<file path="config.mk">
export PLATFORM = asap7
export DESIGN_NAME = multiplier_1dsp_seq
export DESIGN_NICKNAME = d
export VERILOG_FILES = /design/src/rtl/multiplier_1dsp_seq.sv
export SDC_FILE = /design/constraint.sdc
export NUM_CORES = 2
export LEC_CHECK = 0
export CORE_UTILIZATION = 50
export CORNER = TC
export CTS_BUF_LIST = BUFx4_ASAP7_75t_R
export DETAILED_ROUTE_END_ITERATION = 8
export DONT_BUFFER_PORTS = 1
export GPL_ROUTABILITY_DRIVEN = 0
export PLACE_DENSITY = 0.68
export SKIP_LAST_GASP = 1
export SYNTH_ARGS = -nofsm -noshare
export SYNTH_HDL_FRONTEND = slang
export SYNTH_SLANG_ARGS = --single-unit
</file>
<file path="constraint.sdc">
# times in ps, capacitances in fF
create_clock -name i_clk -period 1955 [get_ports i_clk]
set_input_delay 391 -clock i_clk [delete_from_list [all_inputs] [get_ports i_clk]]
set_output_delay 391 -clock i_clk [all_outputs]
set_load 0.5 [all_outputs]
</file>
<file path="src/rtl/multiplier_1dsp_seq.sv">
// Sequential signed multiplier / MAC built around one pipelined 18x18 signed DSP
// multiplier: operands are split into 17-bit limbs and partial products are summed.
module multiplier_1dsp_seq #(
  parameter int A_W     = 35,
  parameter int B_W     = 35,
  parameter int ACC_W   = A_W + B_W,
  parameter int DSP_LAT = 2
) (
  input  logic             i_clk,
  input  logic             i_rst_n,
  input  logic             i_valid,
  input  logic [A_W-1:0]   i_a,
  input  logic [B_W-1:0]   i_b,
  input  logic             i_acc,
  output logic             o_ready,
  output logic [ACC_W-1:0] o_p,
  output logic             o_valid
);

  localparam int NA    = (A_W <= 18) ? 1 : 1 + (A_W - 18 + 16) / 17;
  localparam int NB    = (B_W <= 18) ? 1 : 1 + (B_W - 18 + 16) / 17;
  localparam int AX_W  = 17 * NA + 1;
  localparam int BX_W  = 17 * NB + 1;
  localparam int AIX_W = $clog2(AX_W);
  localparam int BIX_W = $clog2(BX_W);
  localparam int EXT_W = (ACC_W > 36) ? ACC_W : 36;

  typedef enum logic [1:0] {IDLE, ISSUE, DRAIN, DONE} state_t;

  state_t state, state_nxt;

  logic [1:0]              rst_sync;
  logic                    rst_int_n;
  logic [A_W-1:0]          a_q;
  logic [B_W-1:0]          b_q;
  logic [ACC_W-1:0]        acc_q;
  logic [ACC_W-1:0]        p_q;
  logic [3:0]              ia;
  logic [3:0]              ib;
  logic                    accept;
  logic                    last_issue;
  logic signed [AX_W-1:0]  a_ext;
  logic signed [BX_W-1:0]  b_ext;
  logic [AIX_W-1:0]        a_base;
  logic [BIX_W-1:0]        b_base;
  logic signed [17:0]      a_limb;
  logic signed [17:0]      b_limb;
  logic signed [35:0]      dsp_prod;
  logic signed [35:0]      prod_q [DSP_LAT];
  logic                    vld_q  [DSP_LAT];
  logic                    last_q [DSP_LAT];
  logic [3:0]              sh_q   [DSP_LAT];
  logic                    out_valid;
  logic                    out_last;
  logic signed [EXT_W-1:0] pp_wide;
  logic signed [EXT_W-1:0] pp_shift;
  logic [ACC_W-1:0]        acc_sum;

  // Reset asserts asynchronously but is released on a clock edge.
  always_ff @(posedge i_clk or negedge i_rst_n) begin
    if (!i_rst_n) begin
      rst_sync <= 2'b00;
    end else begin
      rst_sync <= {rst_sync[0], 1'b1};
    end
  end

  assign rst_int_n  = rst_sync[1];
  assign o_ready    = (state == IDLE) || (state == DONE);
  assign o_valid    = (state == DONE);
  assign o_p        = p_q;
  assign accept     = i_valid && o_ready;
  assign last_issue = (state == ISSUE) && (ia == 4'(NA - 1)) && (ib == 4'(NB - 1));

  assign a_ext  = AX_W'($signed(a_q));
  assign b_ext  = BX_W'($signed(b_q));
  assign a_base = AIX_W'(17 * ia);
  assign b_base = BIX_W'(17 * ib);

  // Lower limbs are unsigned 17-bit chunks; only the top limb carries the sign.
  always_comb begin
    a_limb = {1'b0, a_ext[a_base +: 17]};
    b_limb = {1'b0, b_ext[b_base +: 17]};
    if (ia == 4'(NA - 1)) a_limb = a_ext[a_base +: 18];
    if (ib == 4'(NB - 1)) b_limb = b_ext[b_base +: 18];
  end

  assign dsp_prod = 36'(a_limb) * 36'(b_limb);

  always_ff @(posedge i_clk or negedge rst_int_n) begin
    if (!rst_int_n) begin
      for (int k = 0; k < DSP_LAT; k++) begin
        prod_q[k] <= '0;
        vld_q[k]  <= 1'b0;
        last_q[k] <= 1'b0;
        sh_q[k]   <= '0;
      end
    end else begin
      prod_q[0] <= dsp_prod;
      vld_q[0]  <= (state == ISSUE);
      last_q[0] <= last_issue;
      sh_q[0]   <= ia + ib;
      for (int k = 1; k < DSP_LAT; k++) begin
        prod_q[k] <= prod_q[k-1];
        vld_q[k]  <= vld_q[k-1];
        last_q[k] <= last_q[k-1];
        sh_q[k]   <= sh_q[k-1];
      end
    end
  end

  assign out_valid = vld_q[DSP_LAT-1];
  assign out_last  = last_q[DSP_LAT-1];
  assign pp_wide   = EXT_W'(prod_q[DSP_LAT-1]);
  assign pp_shift  = pp_wide <<< (17 * sh_q[DSP_LAT-1]);
  assign acc_sum   = acc_q + pp_shift[ACC_W-1:0];

  // Operand capture, limb counters and the running sum; o_p only moves on the final product.
  always_ff @(posedge i_clk or negedge rst_int_n) begin
    if (!rst_int_n) begin
      a_q   <= '0;
      b_q   <= '0;
      acc_q <= '0;
      p_q   <= '0;
      ia    <= '0;
      ib    <= '0;
    end else begin
      if (accept) begin
        a_q   <= i_a;
        b_q   <= i_b;
        acc_q <= i_acc ? p_q : '0;
        ia    <= '0;
        ib    <= '0;
      end else begin
        if (state == ISSUE) begin
          if (ia == 4'(NA - 1)) begin
            ia <= '0;
            ib <= ib + 4'd1;
          end else begin
            ia <= ia + 4'd1;
          end
        end
        if (out_valid) begin
          acc_q <= acc_sum;
          if (out_last) p_q <= acc_sum;
        end
      end
    end
  end

  always_ff @(posedge i_clk or negedge rst_int_n) begin
    if (!rst_int_n) begin
      state <= IDLE;
    end else begin
      state <= state_nxt;
    end
  end

  always_comb begin
    state_nxt = state;
    case (state)
      IDLE:    if (accept) state_nxt = ISSUE;
      ISSUE:   if (last_issue) state_nxt = DRAIN;
      DRAIN:   if (out_valid && out_last) state_nxt = DONE;
      DONE:    state_nxt = accept ? ISSUE : IDLE;
      default: state_nxt = IDLE;
    endcase
  end

endmodule

</file>
* Yosys cells after proc, flatten, opt, wreduce, memory -nomap -nowiden *
Index checks and enable logic that the tools add are counted.

cells by class
  $mul = 4
  add/subtract/negate cells = 4
  reductions and logical operators = 12
  shift operators = 5
  multiplexer cells = 16
  eq/ne operators = 8
  bitwise logic cells = 1

operator list
  operator               number
  $mux W70               3
  $add A70 B70 Y70       1
  $shiftx A35 B7 Y17     2
  $shiftx A35 B7 Y18     2
  $sshl A36 B9 Y70       1
  $mul A18 B18 Y36       1
  $mux W18               2
  $mux W4                6
  $mul A5 B4 Y6 const A  2
  $mul A5 B4 Y9 const A  1
  $add A4 B1 Y4 const B  2
  $eq A4 B1 Y1 const B   2
  $pmux W2 S4            1
  $mux W2                3
  $ne A2 B2 Y1 const B   3
  $reduce_and A3 Y1      2
  $reduce_bool A2 Y1     3
  $add A4 B4 Y4          1
  $eq A2 B2 Y1 const B   2
  $logic_and A1 B1 Y1    4
  $eq A2 B1 Y1 const B   1
  $logic_not A2 Y1       1
  $reduce_and A2 Y1      1
  $logic_or A1 B1 Y1     1
  2 further kinds        2

storage, ports and cells
  output and inout port bits = 72
  flip-flop bits (word level) = 306
  word-level logic and storage cells = 66

* Logic depth before layout (Yosys ltp) *
  depth in word-level cells = 5
  mapped depth = 41
  mapped depth without buffers = 36

* Worst setup path before layout *
Ideal clock, no wire load.

  path type = reg2reg
  start = register ia[1]
  end = register prod_q[71] (netlist bit)
  data arrival time = 1333.9 ps
  cell stages (with the launch flop) = 41
  path slack = 598.3 ps
  clock period less this slack = 1356.7 ps
  cells stage by stage = DFFASRHQNx1 > BUFx6f > BUFx4f > BUFx6f > BUFx3 > BUFx2 > OA211x2 > AO21x1 > OA211x2 > OR3x1 > OA211x2 > BUFx2 > BUFx2 > NAND2x1 > FAx1 > FAx1 > XOR2x2 > AND3x1 > [... 5 more ...] > FAx1 > MAJx2 > OAI21x1 > AO31x2 > OAI21x1 > AOI221x1 > OR3x1 > AND3x1 > AO21x1 > OA222x2 > OA31x2 > MAJx2 > MAJx2 > MAJx2 > AOI21x1 > MAJx2 > MAJx2 > XNOR2x1

on the way
  longest elaborated chain between the ends = 4
  elaborated cells between the ends (all ways) = 6
  those cells by class = mul (2); eq/ne (1); shift (2); mux (1)

RTL lines
  item                                                      RTL line  RTL
  start: declaration                                        38        logic [3:0] ia;
  start signal: assignment                                  140       ia <= ia + 4'd1;
  $mul A5 B4 Y6                                             77        assign a_base = AIX_W'(17 * ia);
  $shiftx A35 B7 Y17 or $shiftx A35 B7 Y18 (tied branches)  82, 84
  $mux W18 *                                                84        if (ia == 4'(NA - 1)) a_limb = a_ext[a_base +: 18];
  $mul A18 B18 Y36 *                                        88        assign dsp_prod = 36'(a_limb) * 36'(b_limb);
  named net dsp_prod[35]                                    48        logic signed [35:0] dsp_prod;
  end signal: indexed assignment                            104       prod_q[k] <= prod_q[k-1];
  end: declaration                                          49        logic signed [35:0] prod_q [DSP_LAT];

The timed path passes the listed nets; every way through them passes the cells marked *.
A chain may end at the register's enable or synchronous reset.

* Final worst setup path *
Ends and elaborated chain as after synthesis.

==> summary.txt <==
Logic synthesis
  • Mean Syn Cell Area: between 0.1 and 0.15 sq um
  • Flops & latches, synth: slightly above 300
  • Synth cell types: 51
  • Synthesis warning total: 1
  • Seq/Total Area, Yosys: between 20% and 30%
  • Mapped Cells: 4434
  • Mapped cell area: between 500 and 600 sq um

CTS
  • CTS tree: built
  • H-tree depth: 2
  • Setup repair bufs after CTS: 0
  • Resize count post-CTS: 0
  • Clk pin slew, worst setup/hold paths: between 15 and 20 ps
  • # clock sinks: ~310
  • Post-CTS Hold Fix Bufs: 0
  • Cts bufs inserted: 56
  • Worst skew pair latency: 116 ps
  • Root buf cell: BUFx4
  • Deepest clock path buffer count: 3

Final layout
  • Area growth from synthesis to layout: 2.689%
  • Register area: ~120 sq um
  • Multi-input logic area: about 360 sq um
  • Layout cell share with drive strength beyond 1: between 30% and 40%
  • Post-layout nets: 4928
  • Fill cells: 5665
  • Ant. Diodes: 0

Global routing
  • Grt ovf: 0
  • GR Util M2: roughly 28%
  • GR peak layer: M2
  • First-pass GRT wire length: 18800 um
  • Vias in the first global route: between 30000 and 40000
  • Gr usage total: between 10% and 20%
  • M4 GRT Util: about 2.4%
  • Largest net degree at the start of global routing: between 150 and 200
  • M3 usage: 26.12%

Run status
  • Status: finished clean

Floorplanning
  • DIE AREA: between 1000 and 1500 sq um
  • Initial core utilization: between 50% and 60%
  • Rows: 120
  • Die X: 34.59 um
  • Core area: between 1000 and 1500 sq um
  • Top Ports: 146
  • Vert. Die Dim: 34.59 um

Drt
  • DRC: 0
  • Initial DRT Pass Iterations: 5
  • First DRT Iteration DRCs: between 1000 and 1500
  • Final ANT Viol Nets: 0
  • Routed vias: around 39000
  • M2 Wirelength: between 4000 and 5000 um
  • WL M4: between 1000 and 1500 um
  • Routed WL: between 10000 and 15000 um
  • Vias per Instance: between 7 and 8
  • WL/cell: between 2 and 2.5 um
  • DR WL M3: 6335 um

Timing
  • Period utilization: around 78%
  • Hold violation count in the final report: 0
  • Minimum clock period: 1517 ps
  • Unrepaired setup endpoints after global routing: false
  • Fmax: approximately 660 MHz
  • Post-route worst setup slack: between 400 and 500 ps
  • Max_slew headroom: between 20% and 30%
  • Slew Viols, Final: 0
  • Setup TNS Final: 0 ps
  • Final setup fails: 0
  • Setup Skew: approximately 13 ps
  • Hold Slack: roughly 40 ps
  • Worst-margin pin slew: around 250 ps

Setup path
  • Critical Path Most Common Cell: MAJx2
  • CP Data Required Time: 2043 ps
  • Reg-to-reg setup timing slack: about 440 ps
  • Maximum fanout along the worst path: 65
  • Worst EP arrival: around 1600 ps
  • CP Launch Type: flip-flop
  • Crit-path max cell delay: 134 ps
  • Worst path slowest cell: DFFASRHQNx1
  • Setup Crit Path Kind: flip-flop to flip-flop
  • Reg2reg path depth: 36
  • Crit. End Element: flip-flop

Placed design
  • Dpl ws: 453.0 ps
  • DP HPWL: 9456 um
  • PortBufs: 0

Flow run
  • Max Cap Viol: 0

Worst hold path
  • Worst Hold Depth: 1
  • Class of the worst hold path: flip-flop to flip-flop
-- final timing paths --
path / from / endpoint
setup / recovery: ia[1] / prod_q[71]
hold / removal: rst_sync[0] / rst_sync[1]
setup reg to reg: ia[1] / prod_q[71]
hold reg to reg: rst_sync[0] / rst_sync[1]
max in group asynchronous: rst_sync[1] / prod_q[69]
min in group asynchronous: rst_sync[1] / o_p[2]
-- synth_stat cells, drive strengths merged --
cell       instances  area share, %
NOR3               5           0.15
AO211              9           0.40
NAND2            273            4.5
AND2             350            5.8
AOI21             59            1.3
BUF              264            3.8
OAI22             20           0.55
FA               289             11
AND3             328            5.4
AOI211            11           0.36
AO21             321            5.3
TIEHI              1         0.0082
AO31              17           0.75
AO221             32           0.88
AND5               2          0.044
OR2               66            1.1
OAI21             49            1.1
INV              750            6.2
OA31              11           0.45
AND4              31           0.60
OR4               17           0.33
DFFASRHQN        306             22
OA22              10           0.27
AOI221             7           0.27
XNOR2            204            6.2
AO33               2          0.055
MAJ               89            2.2
AOI22             27           0.74
OA21             148            2.8
AO222              1          0.033
AO22              19           0.47
XOR2             106            3.2
NAND3             14           0.42
AO32              26           0.57
OR5                2          0.044
OR3              210            3.5
OA211            236            5.2
NOR2             116            1.9
OA33               4           0.11
OA222              2          0.066
-- worst max-delay path: cells and delay by family (launching register included) --
family,cells,cell delay (ps)
buf+inv,1,96
xor+xnor,3,110
flops,1,134
compound gates,15,453
simple gates,7,198
fa+ha+maj,10,464
-- state kept, by name, indices dropped and copies added (netlist names), 2 cells and up --
register / count
rst_sync: 2
sh_q: 8
o_p: 70
a_ext: 35
acc_q: 70
ia: 4
state: 2
ib: 4
b_ext: 35
pp_wide: 36
prod_q: 36
-- cell type report --
type,instances,area share [%]
clock buffer,71,1.329
inverter,750,6.031
timing repair buffer,31,0.6044
tie,307,2.463
tap,301,1.610
multi-input combinational,3113,66.34
clock inverter,28,0.3477
sequential,306,21.28
-- cell families (layout without fill, tap and decap cells) --
logic type	after synthesis	in the layout	synth area share, %
simple gates	1414	1414	23.74
buf+inv	1014	880	10.03
fa+ha+maj	378	378	13.31
xor+xnor	310	310	9.386
compound gates	1011	1011	21.68
other cells	1	307	0.008239
flops	306	306	21.85
-- stage by stage --
step | area, sq um | utilization (%) | instances
2_1_floorplan | 544.3 | - | 4740
3_3_place_gp | 535.8 | 50.87 | 4807
3_5_place_dp | 536.0 | 50.89 | 4808
4_1_cts | 545.2 | 51.76 | 4907
5_1_grt | 545.2 | 51.76 | 4907
6_report | 545.2 | 51.76 | 4907
-- layer usage --
metal	up-vias	share of wire, %
M1	13990	-
M7	-	0
M2	22050	34
M4	267	11
M6	0	0.041
M5	2	2.8
M3	2654	52
-- layout by cell type (no fill, tap or decap), types with 49 or more instances in the layout --
master / Yosys / final
INVx1: 748 / 747
AND2x2: 349 / 349
AND3x1: 327 / 327
AO21x1: 316 / 314
TIEHIx1: 1 / 307
DFFASRHQNx1: 306 / 306
FAx1: 289 / 289
NAND2x1: 272 / 272
OA211x2: 236 / 236
OR3x1: 210 / 210
XNOR2x2: 198 / 198
OA21x2: 148 / 148
NOR2x1: 116 / 116
XOR2x2: 104 / 104
MAJx2: 89 / 89
BUFx4: 0 / 71
OR2x2: 66 / 66
AOI21x1: 59 / 59
OAI21x1: 49 / 49
Power is left out: the tool's default activity adds up to more than one toggle a clock period on the data nets, which glitch-free logic cannot reach.
